`src/rtl/regfile_ctrl_pkg.sv`:
```
// Shared types and defaults for the register-file access controller.
package regfile_ctrl_pkg;

  localparam int unsigned DATA_W_DEF = 32;
  localparam int unsigned ADDR_W_DEF = 5;

  typedef enum logic [1:0] {
    IDLE  = 2'd0,
    READ  = 2'd1,
    WRITE = 2'd2,
    RESP  = 2'd3
  } state_e;

  localparam logic REQ_CORE = 1'b0;
  localparam logic REQ_DBG  = 1'b1;

endpackage

```
`src/rtl/regfile_access_ctrl_arb.sv`:
```
// Two-way round-robin grant: the requester that did not win last time takes a tie.
module rr_arbiter_2 (
  input  logic [1:0] req_valid,
  input  logic       last_grant,
  output logic [1:0] grant_c
);

  always_comb begin
    grant_c    = '0;
    grant_c[0] = req_valid[0] & (~req_valid[1] | last_grant);
    grant_c[1] = req_valid[1] & (~req_valid[0] | ~last_grant);
  end

endmodule

```
`src/rtl/regfile_access_ctrl.sv`:
```
// Multicycle read/write sequencer with 2-way arbitration in front of the register file.
// Operands are captured before the write commits, so rs/rt always return pre-write values.
module regfile_access_ctrl
  import regfile_ctrl_pkg::*;
#(
  parameter int unsigned DATA_W  = DATA_W_DEF,
  parameter int unsigned ADDR_W  = ADDR_W_DEF,
  parameter int unsigned RD_WAIT = 1,
  parameter int unsigned ZERO_RO = 1
) (
  input  logic                  clk,
  input  logic                  rst_n,
  input  logic [1:0]            req_valid,
  output logic [1:0]            req_ready,
  input  logic [2*ADDR_W-1:0]   req_rs,
  input  logic [2*ADDR_W-1:0]   req_rt,
  input  logic [2*ADDR_W-1:0]   req_rd,
  input  logic [1:0]            req_we,
  input  logic [2*DATA_W-1:0]   req_wdata,
  output logic                  rsp_valid,
  input  logic                  rsp_ready,
  output logic                  rsp_id,
  output logic [DATA_W-1:0]     rsp_rdata_a,
  output logic [DATA_W-1:0]     rsp_rdata_b,
  output logic [ADDR_W-1:0]     rf_rs,
  output logic [ADDR_W-1:0]     rf_rt,
  output logic [ADDR_W-1:0]     rf_rd,
  output logic                  rf_we,
  output logic [DATA_W-1:0]     rf_wdata,
  input  logic [DATA_W-1:0]     rf_rdata_a,
  input  logic [DATA_W-1:0]     rf_rdata_b,
  output logic                  busy
);

  localparam int unsigned CNT_W = (RD_WAIT > 1) ? $clog2(RD_WAIT) : 1;
  localparam logic [CNT_W-1:0] CNT_LAST = CNT_W'(RD_WAIT - 1);

  state_e              state_q, state_d;
  logic                last_grant_q;
  logic [1:0]          grant_c;
  logic                accept_c, read_last_c, sel_c, sel_we_eff_c;
  logic [ADDR_W-1:0]   sel_rs_c, sel_rt_c, sel_rd_c;
  logic [DATA_W-1:0]   sel_wdata_c;
  logic [CNT_W-1:0]    cnt_q;
  logic                lat_we_q, lat_id_q;
  logic [ADDR_W-1:0]   lat_rs_q, lat_rt_q, lat_rd_q;
  logic [DATA_W-1:0]   lat_wdata_q, opa_q, opb_q;

  rr_arbiter_2 u_arb (
    .req_valid  (req_valid),
    .last_grant (last_grant_q),
    .grant_c    (grant_c)
  );

  // Request fields of the requester currently being granted
  always_comb begin
    sel_c        = grant_c[REQ_DBG];
    sel_rs_c     = sel_c ? req_rs[2*ADDR_W-1:ADDR_W]    : req_rs[ADDR_W-1:0];
    sel_rt_c     = sel_c ? req_rt[2*ADDR_W-1:ADDR_W]    : req_rt[ADDR_W-1:0];
    sel_rd_c     = sel_c ? req_rd[2*ADDR_W-1:ADDR_W]    : req_rd[ADDR_W-1:0];
    sel_wdata_c  = sel_c ? req_wdata[2*DATA_W-1:DATA_W] : req_wdata[DATA_W-1:0];
    sel_we_eff_c = req_we[sel_c] && !((ZERO_RO != 0) && (sel_rd_c == '0));
    accept_c     = (state_q == IDLE) && (grant_c != 2'b00);
    read_last_c  = (state_q == READ) && (cnt_q == CNT_LAST);
  end

  always_ff @(posedge clk or negedge rst_n) begin
    if (!rst_n) state_q <= IDLE;
    else        state_q <= state_d;
  end

  always_comb begin
    state_d = state_q;
    case (state_q)
      IDLE:    if (accept_c)    state_d = READ;
      READ:    if (read_last_c) state_d = lat_we_q ? WRITE : RESP;
      WRITE:                    state_d = RESP;
      RESP:    if (rsp_ready)   state_d = IDLE;
      default:                  state_d = IDLE;
    endcase
  end

  always_comb begin
    req_ready = '0;
    rf_we     = 1'b0;
    rsp_valid = 1'b0;
    busy      = 1'b1;
    case (state_q)
      IDLE: begin
        req_ready = grant_c;
        busy      = 1'b0;
      end
      WRITE:   rf_we     = 1'b1;
      RESP:    rsp_valid = 1'b1;
      default: ;
    endcase
  end

  // Request latch, wait counter, operand capture and round-robin history
  always_ff @(posedge clk or negedge rst_n) begin
    if (!rst_n) begin
      last_grant_q <= 1'b1;
      cnt_q        <= '0;
      lat_we_q     <= 1'b0;
      lat_id_q     <= REQ_CORE;
      lat_rs_q     <= '0;
      lat_rt_q     <= '0;
      lat_rd_q     <= '0;
      lat_wdata_q  <= '0;
      opa_q        <= '0;
      opb_q        <= '0;
    end else begin
      if (accept_c) begin
        cnt_q       <= '0;
        lat_we_q    <= sel_we_eff_c;
        lat_id_q    <= sel_c ? REQ_DBG : REQ_CORE;
        lat_rs_q    <= sel_rs_c;
        lat_rt_q    <= sel_rt_c;
        lat_rd_q    <= sel_rd_c;
        lat_wdata_q <= sel_wdata_c;
      end
      if (state_q == READ) cnt_q <= cnt_q + CNT_W'(1);
      if (read_last_c) begin
        opa_q <= rf_rdata_a;
        opb_q <= rf_rdata_b;
      end
      if ((state_q == RESP) && rsp_ready) last_grant_q <= lat_id_q;
    end
  end

  assign rf_rs       = lat_rs_q;
  assign rf_rt       = lat_rt_q;
  assign rf_rd       = lat_rd_q;
  assign rf_wdata    = lat_wdata_q;
  assign rsp_id      = lat_id_q;
  assign rsp_rdata_a = opa_q;
  assign rsp_rdata_b = opb_q;

endmodule
```
`config.mk`:
```
export PLATFORM = asap7
export DESIGN_NAME = regfile_access_ctrl
export DESIGN_NICKNAME = d
export VERILOG_FILES = /design/src/rtl/regfile_ctrl_pkg.sv /design/src/rtl/regfile_access_ctrl_arb.sv /design/src/rtl/regfile_access_ctrl.sv
export SDC_FILE = /design/constraint.sdc
export NUM_CORES = 1
export LEC_CHECK = 0
export BUFFER_PORTS_ARGS = -buffer_cell BUFx2_ASAP7_75t_R
export CORE_ASPECT_RATIO = 1.5
export CORE_UTILIZATION = 42
export CORNER = TC
export DETAILED_ROUTE_END_ITERATION = 8
export GPL_ROUTABILITY_DRIVEN = 0
export PLACE_DENSITY = 0.75
export SYNTH_ARGS = -nofsm -noshare
export SYNTH_HDL_FRONTEND = slang
export SYNTH_SLANG_ARGS = --single-unit
```
`constraint.sdc`:
```
# times in ps, capacitances in fF
create_clock -name clk -period 280 [get_ports clk]
set_clock_uncertainty 20 [all_clocks]
set_input_delay 0 -clock clk [delete_from_list [all_inputs] [get_ports clk]]
set_output_delay 0 -clock clk [all_outputs]
set_load 5 [all_outputs]
```
==> flow_metrics.env, run 1 <==
export IMPL_antenna_cells=0
export IMPL_placed_area_um2=117
export IMPL_hold_depth=4
export IMPL_cp_slowest_stage_delay_ps=68
export IMPL_critPathTopFamily="buffers and inverters"
export IMPL_wl_per_cell_um=1.99
export IMPL_design_area_um2=160
export IMPL_ff_latch_area_um2=44.4
export IMPL_hp_start="req_wdata[52]"
export IMPL_synthFlopType="DFFASRHQNx1"
export IMPL_reg2reg_slack_ps=-1
export IMPL_timing_final_crit_share=1.00
export IMPL_violations="hold timing, setup timing"
export IMPL_fin_crit_ps=281
export IMPL_grt_pass1_wl_um=3870
export IMPL_final_setup_worst_slack_ps=-0.995
export IMPL_arrival_ps=326
export IMPL_route_detailed_drc=0
export IMPL_ant_nets=0
export IMPL_crit_fanout=17
export IMPL_die_h_um=19.9
export IMPL_fillCellCount=769
export IMPL_via_per_inst=6.06
export IMPL_cp_end_kind="flop"
export IMPL_routed_via_count=9766
export IMPL_totalWireLength_um=3200
export IMPL_finalSetupTns_ps=-2.52
export IMPL_setup_violations=4
export IMPL_path_clk_slew_ps=13
export IMPL_syn_area_per_cell_um2=0.156
export IMPL_ys_warn_count=1
export IMPL_htreeDepth=4
export IMPL_die_area_um2=279
export IMPL_seq_area_frac_synth=0.492
export IMPL_ys_types=26
export IMPL_drt_initial_drc_count=236
export IMPL_ys_seq_elements=117
export IMPL_critPathKind="reg2reg"
export IMPL_hold_viol=50
export IMPL_crit_top_cell="BUFx2"
export IMPL_max_cap_viol_count=0
export IMPL_coreArea_um2=213
export IMPL_ff2ff_path_depth=6
export IMPL_status="complete, but fails checks"
export IMPL_cts_tree="built"
export IMPL_clock_fmax_mhz=3560
export IMPL_rsz0062_at_grt="yes"
export IMPL_rr_startpoint="last_grant_q"
export IMPL_clock_path_buffers=2
export IMPL_slew_violations=0
export IMPL_multi_input_area_um2=35.7
export IMPL_hold_end="rf_wdata[20]"
export IMPL_rows=66
export IMPL_path_buf_inv=3
export IMPL_num_io_pins=282
export IMPL_numCtsBuffers=17
export IMPL_root_buffer="BUFx4"
export IMPL_first_global_vias=7980
export IMPL_tightest_slew_ps=199
export IMPL_grt_ovfl_total=0
export IMPL_initial_core_util=0.424
export IMPL_grt_total_usage=0.110
export IMPL_io_buffers=281
export IMPL_dpl_hpwl_um=1670
export IMPL_dieWidth_um=14.0
export IMPL_utilization=0.751
export IMPL_clk_latency_ps=85
export IMPL_slew_headroom=0.379
export IMPL_ir_drop_v=0.00612
export IMPL_power_leakage_nw=121
export IMPL_cts_num_sinks=117
export IMPL_post_place_ws_ps=20.8
export IMPL_nets=1634
export IMPL_hold_slack_ps=-37.3
export IMPL_cpMaxStageDelayCell="DFFASRHQNx1"
export IMPL_reg2reg_to="rf_wdata[11]"
export IMPL_drive_above_1_share=0.664
export IMPL_grt_max_degree=52
export IMPL_crit_chain="OAI21x1, BUFx4, AO211x2, BUFx2, OA21x2, BUFx2"
export IMPL_syn_cell_area_um2=90.2
export IMPL_synth_async_sr_flop_share=1.00
export IMPL_hp_class="in2reg"
export IMPL_p_per_area_nw_per_um2=22500
export IMPL_dr_pass1_iters=4
export IMPL_syn2layout_area_growth_pct=76.9
export IMPL_cp_required_ps=325
export IMPL_critPathLaunchType="flop"
export IMPL_syn_instance_count=579
[layout make-up]
type,instances,share of cell area
well taps,132,0.0241
clock buffers,28,0.0320
tie cells,117,0.0321
inverters,117,0.0322
clock inverters,1,0.000457
multi-input cells,298,0.223
repair buffers,801,0.378
flip-flops and latches,117,0.278
[cell families (layout without fill, tap and decap cells)]
family	count (synthesis)	after routing	share of synthesized area
compound gates	219	219	0.315
other cells	1	117	0.000485
buf+inv	163	947	0.113
flops	117	117	0.492
simple gates	79	79	0.0798
[synthesized netlist by cell type (2+ instances only)]
library cell	number	area, um2
AND2x2	2	0.175
AO211x2	47	11.0
AO21x1	70	6.12
BUFx12f	7	1.84
BUFx2	22	1.60
BUFx3	15	1.31
DFFASRHQNx1	117	44.4
INVx1	115	5.03
INVx2	2	0.117
NAND2x1	3	0.262
NOR2x1	66	5.77
OA211x2	49	5.72
OA21x2	48	4.90
OAI21x1	2	0.233
OR3x1	2	0.175
OR5x1	2	0.233
[placed cells by master, fill, tap and decap left out]
cell,synthesis,layout
AND2x4,1,1
AOI211x1,1,1
AND3x1,1,1
BUFx10,0,22
TIEHIx1,1,117
BUFx6f,1,12
BUFx4,0,2
BUFx8,0,4
INVx3,0,1
AND2x2,2,2
OAI21x1,2,2
AO21x1,70,70
AND3x4,1,1
NOR2x2,1,1
INVx2,2,2
OR5x1,2,2
OA211x2,49,49
AO211x2,47,47
BUFx12f,7,3
BUFx3,15,14
INVx1,115,115
NAND2x1,3,3
OA21x2,48,48
AO31x2,1,1
AOI21x1,1,1
BUFx2,22,772
OR3x1,2,2
DFFASRHQNx1,117,117
NOR2x1,66,66
[metal layers]
metal  vias up  routed length (um)  share of wire  GRT usage
M6           2                   0              0          0
M1        3571                   -              -          -
M4         207                 394           0.12     0.0491
M2        5110                 879           0.27      0.196
M3         874                1740           0.54      0.241
M7           -                   0              0          0
M5           2                 190          0.059     0.0490
[state kept, by name, summed over array words and instances, names as in the netlist]
register,cells
rsp_id,1
rf_rs,5
state_q,2
rf_rt,5
cnt_q,1
rf_rd,5
rsp_rdata_a,32
rf_wdata,32
last_grant_q,1
lat_we_q,1
rsp_rdata_b,32
[what timing repair did]
action	in CTS	in global routing
endpoints found under the hold margin	234	114
hold buffers	226	269
gates cloned	1	0
setup buffers	1	5
pin swaps	1	1
endpoints found under the setup margin	2	31
resized for setup	5	8
[through the flow]
step / total power [mW] / cells
global route: 3.68 / 1611
global placement: 2.72 / 1084
detailed placement: 2.74 / 1084
finish: 3.59 / 1611
floorplan: 2.37 / 695
CTS: 3.43 / 1341
[worst max-delay path by stage]
| stage | start | endpoint | slack (ps) | depth (start not counted) |
|---|---|---|---|---|
| 3_5_place_dp | state_q[0] | rsp_rdata_a[15] | 21 | 5 |
| 4_1_cts | last_grant_q | req_ready[1] | -2 | 4 |
| 5_1_grt | last_grant_q | req_ready[0] | -8 | 3 |
| 2_1_floorplan | state_q[1] | rf_rd[0] | 31 | 6 |
| 6_report | last_grant_q | rf_wdata[11] | -1 | 6 |
| 3_3_place_gp | state_q[0] | rsp_rdata_a[8] | 24 | 5 |
[worst min-delay path: stages]
cell and delay, ps:
BUFx2 15, OA211x2 31, AO211x2 19, OA21x2 15
[where the power goes]
part	internal, mW	switching, mW
Clock	0.367	0.196
Sequential	0.870	0.153
Combinational	0.866	1.13
Power figures use the tool's default switching activity.
==> run 2: changes to the inputs <==
--- a/config.mk
+++ b/config.mk
@@ -12,6 +12,7 @@
 export DETAILED_ROUTE_END_ITERATION = 8
 export GPL_ROUTABILITY_DRIVEN = 0
 export PLACE_DENSITY = 0.75
+export SKIP_LAST_GASP = 1
 export SYNTH_ARGS = -nofsm -noshare
 export SYNTH_HDL_FRONTEND = slang
 export SYNTH_SLANG_ARGS = --single-unit
==> constraint.sdc (replaced) <==
# times in ps, capacitances in fF
create_clock -name clk -period 280 [get_ports clk]
set_clock_uncertainty 20 [all_clocks]
set_input_delay 0 -clock clk [delete_from_list [all_inputs] [get_ports clk]]
set_output_delay 0 -clock clk [all_outputs]
set_load 1 [all_outputs]
==> flow_metrics.env, run 2 (synthesis gave the netlist of run 1 again) <==
export IMPL_htreeDepth=4
export IMPL_final_cell_mix="BUFx2, DFFASRHQNx1, TIEHIx1"
export IMPL_critPathLaunchType="flop"
export IMPL_violations="hold timing"
export IMPL_rsz0062_at_grt="yes"
export IMPL_cp_required_ps=323
export IMPL_grtUsagem4=0.0491
export IMPL_initial_core_util=0.424
export IMPL_dr_pass1_iters=4
export IMPL_cp_end_kind="flop"
export IMPL_root_buffer="BUFx4"
export IMPL_max_cap_viol_count=0
export IMPL_syn2layout_area_growth_pct=77.3
export IMPL_first_global_vias=7996
export IMPL_wl_per_cell_um=1.98
export IMPL_timing_final_crit_share=0.997
export IMPL_grt_ovfl_total=0
export IMPL_arrival_ps=322
export IMPL_grtUsagem2=0.195
export IMPL_hold_viol=43
export IMPL_antenna_cells=0
export IMPL_final_cells=1618
export IMPL_grt_max_degree=52
export IMPL_ir_drop_v=0.00558
export IMPL_multi_input_area_um2=35.7
export IMPL_status="complete, but fails checks"
export IMPL_finalSetupTns_ps=0
export IMPL_route_detailed_drc=0
export IMPL_hold_slack_ps=-35.9
export IMPL_numCtsBuffers=17
export IMPL_io_buffers=281
export IMPL_coreArea_um2=213
export IMPL_num_io_pins=282
export IMPL_ant_nets=0
export IMPL_cts_tree="built"
export IMPL_grt_total_usage=0.110
export IMPL_hp_class="in2reg"
export IMPL_clock_path_buffers=2
export IMPL_place_inst=1084
export IMPL_path_clk_slew_ps=13
export IMPL_grt_pass1_wl_um=3870
export IMPL_routed_via_count=9769
export IMPL_via_per_inst=6.04
export IMPL_final_common_cell="BUFx2"
export IMPL_ff_latch_area_um2=44.4
export IMPL_drt_initial_drc_count=158
export IMPL_dpl_hpwl_um=1670
export IMPL_critPathKind="reg2reg"
export IMPL_rows=66
export IMPL_setup_violations=0
export IMPL_top_usage_layer="M3"
export IMPL_nets=1641
export IMPL_drt_m2_wl_um=897
export IMPL_wl_m3_um=1720
export IMPL_slew_headroom=0.381
export IMPL_m3_usage=0.241
export IMPL_tightest_slew_ps=198
export IMPL_fin_crit_ps=279
export IMPL_power_leakage_nw=121
export IMPL_p_per_area_nw_per_um2=20000
export IMPL_die_area_um2=279
export IMPL_fillCellCount=757
export IMPL_p_total_mw=3.20
export IMPL_clk_latency_ps=83
export IMPL_wl_m4_um=369
export IMPL_cpMaxStageDelayCell="DFFASRHQNx1"
export IMPL_slew_violations=0
export IMPL_dieWidth_um=14.0
export IMPL_die_h_um=19.9
export IMPL_totalWireLength_um=3210
export IMPL_crit_top_cell="BUFx2"
export IMPL_crit_fanout=51
export IMPL_crit_chain="BUFx8, OA211x2, AO211x2, BUFx2, OA21x2, BUFx2"
export IMPL_drive_above_1_share=0.666
export IMPL_cp_slowest_stage_delay_ps=64
export IMPL_cts_num_sinks=117
export IMPL_clock_fmax_mhz=3580
==> run 2: cell types whose count changed in the layout (fill, tap and decap cells not counted) <==
cell / delta
BUFx3: +1
BUFx8: +1
BUFx2: +7
BUFx12f: -1
BUFx10: -1
==> run 2: critical path, delay by kind of cell (launching register included) <==
family                 cells  cell delay [ps]
buffers and inverters      3               81
DFF                        1               64
AOI/OAI and AO/OA          3               83
==> run 2: worst paths after layout <==
check / slack [ps] / to / start / cells past startpoint
worst max-delay path: 0.9 / rf_wdata[18] / last_grant_q / 6
worst min-delay path: -36 / rf_wdata[4] / req_wdata[36] / 4
worst max register to register: 0.9 / rf_wdata[18] / last_grant_q / 6
worst min register to register: 52 / rf_rt[0] / rf_rt[0] / 2
max in group asynchronous: 111 / rsp_rdata_a[12] / rst_n / 7
min in group asynchronous: 3 / rsp_rdata_a[23] / rst_n / 6
==> run 2: what timing repair did <==
action	4_1_cts	5_1_grt
hold buffers	226	271
pin swaps	1	4
resized for setup	2	6
cloned	1	1
hold endpoints to repair	234	114
setup buffers	2	5
setup endpoints to repair	2	36
==> run 2: report_power, final <==
group          switching, mW  internal (mW)  total, mW  leakage, nW
clock network          0.193          0.367      0.561         7.49
logic                  0.755          0.861       1.62         93.0
registers              0.152          0.870       1.02         20.7
total                   1.10           2.10       3.20          121
==> run 2: layer usage <==
metal / vias up / part of all wire
M1: 3585 / -
M2: 5110 / 0.28
M3: 855 / 0.54
M4: 215 / 0.12
M5: 2 / 0.068
M6: 2 / 0
M7: - / 0
==> run 2: area by class of cell <==
type / instances / share of cell area
repair buffers: 808 / 0.379
flip-flops and latches: 117 / 0.277
multi-input cells: 298 / 0.223
inverters: 117 / 0.0322
tie cells: 117 / 0.0320
clock buffers: 28 / 0.0319
well taps: 132 / 0.0241
clock inverters: 1 / 0.000456
==> run 2: per-stage QoR <==
step	hold slack (ps)	area [um2]	util	worst slack (ps)
finish	-35.9	160	0.752	0.905
CTS	-68.4	139	0.655	-0.243
floorplan	-46.7	95.3	-	31.3
detailed placement	4.75	117	0.552	20.8
global placement	4.53	117	0.552	23.9
global route	-41.8	160	0.752	-7.15
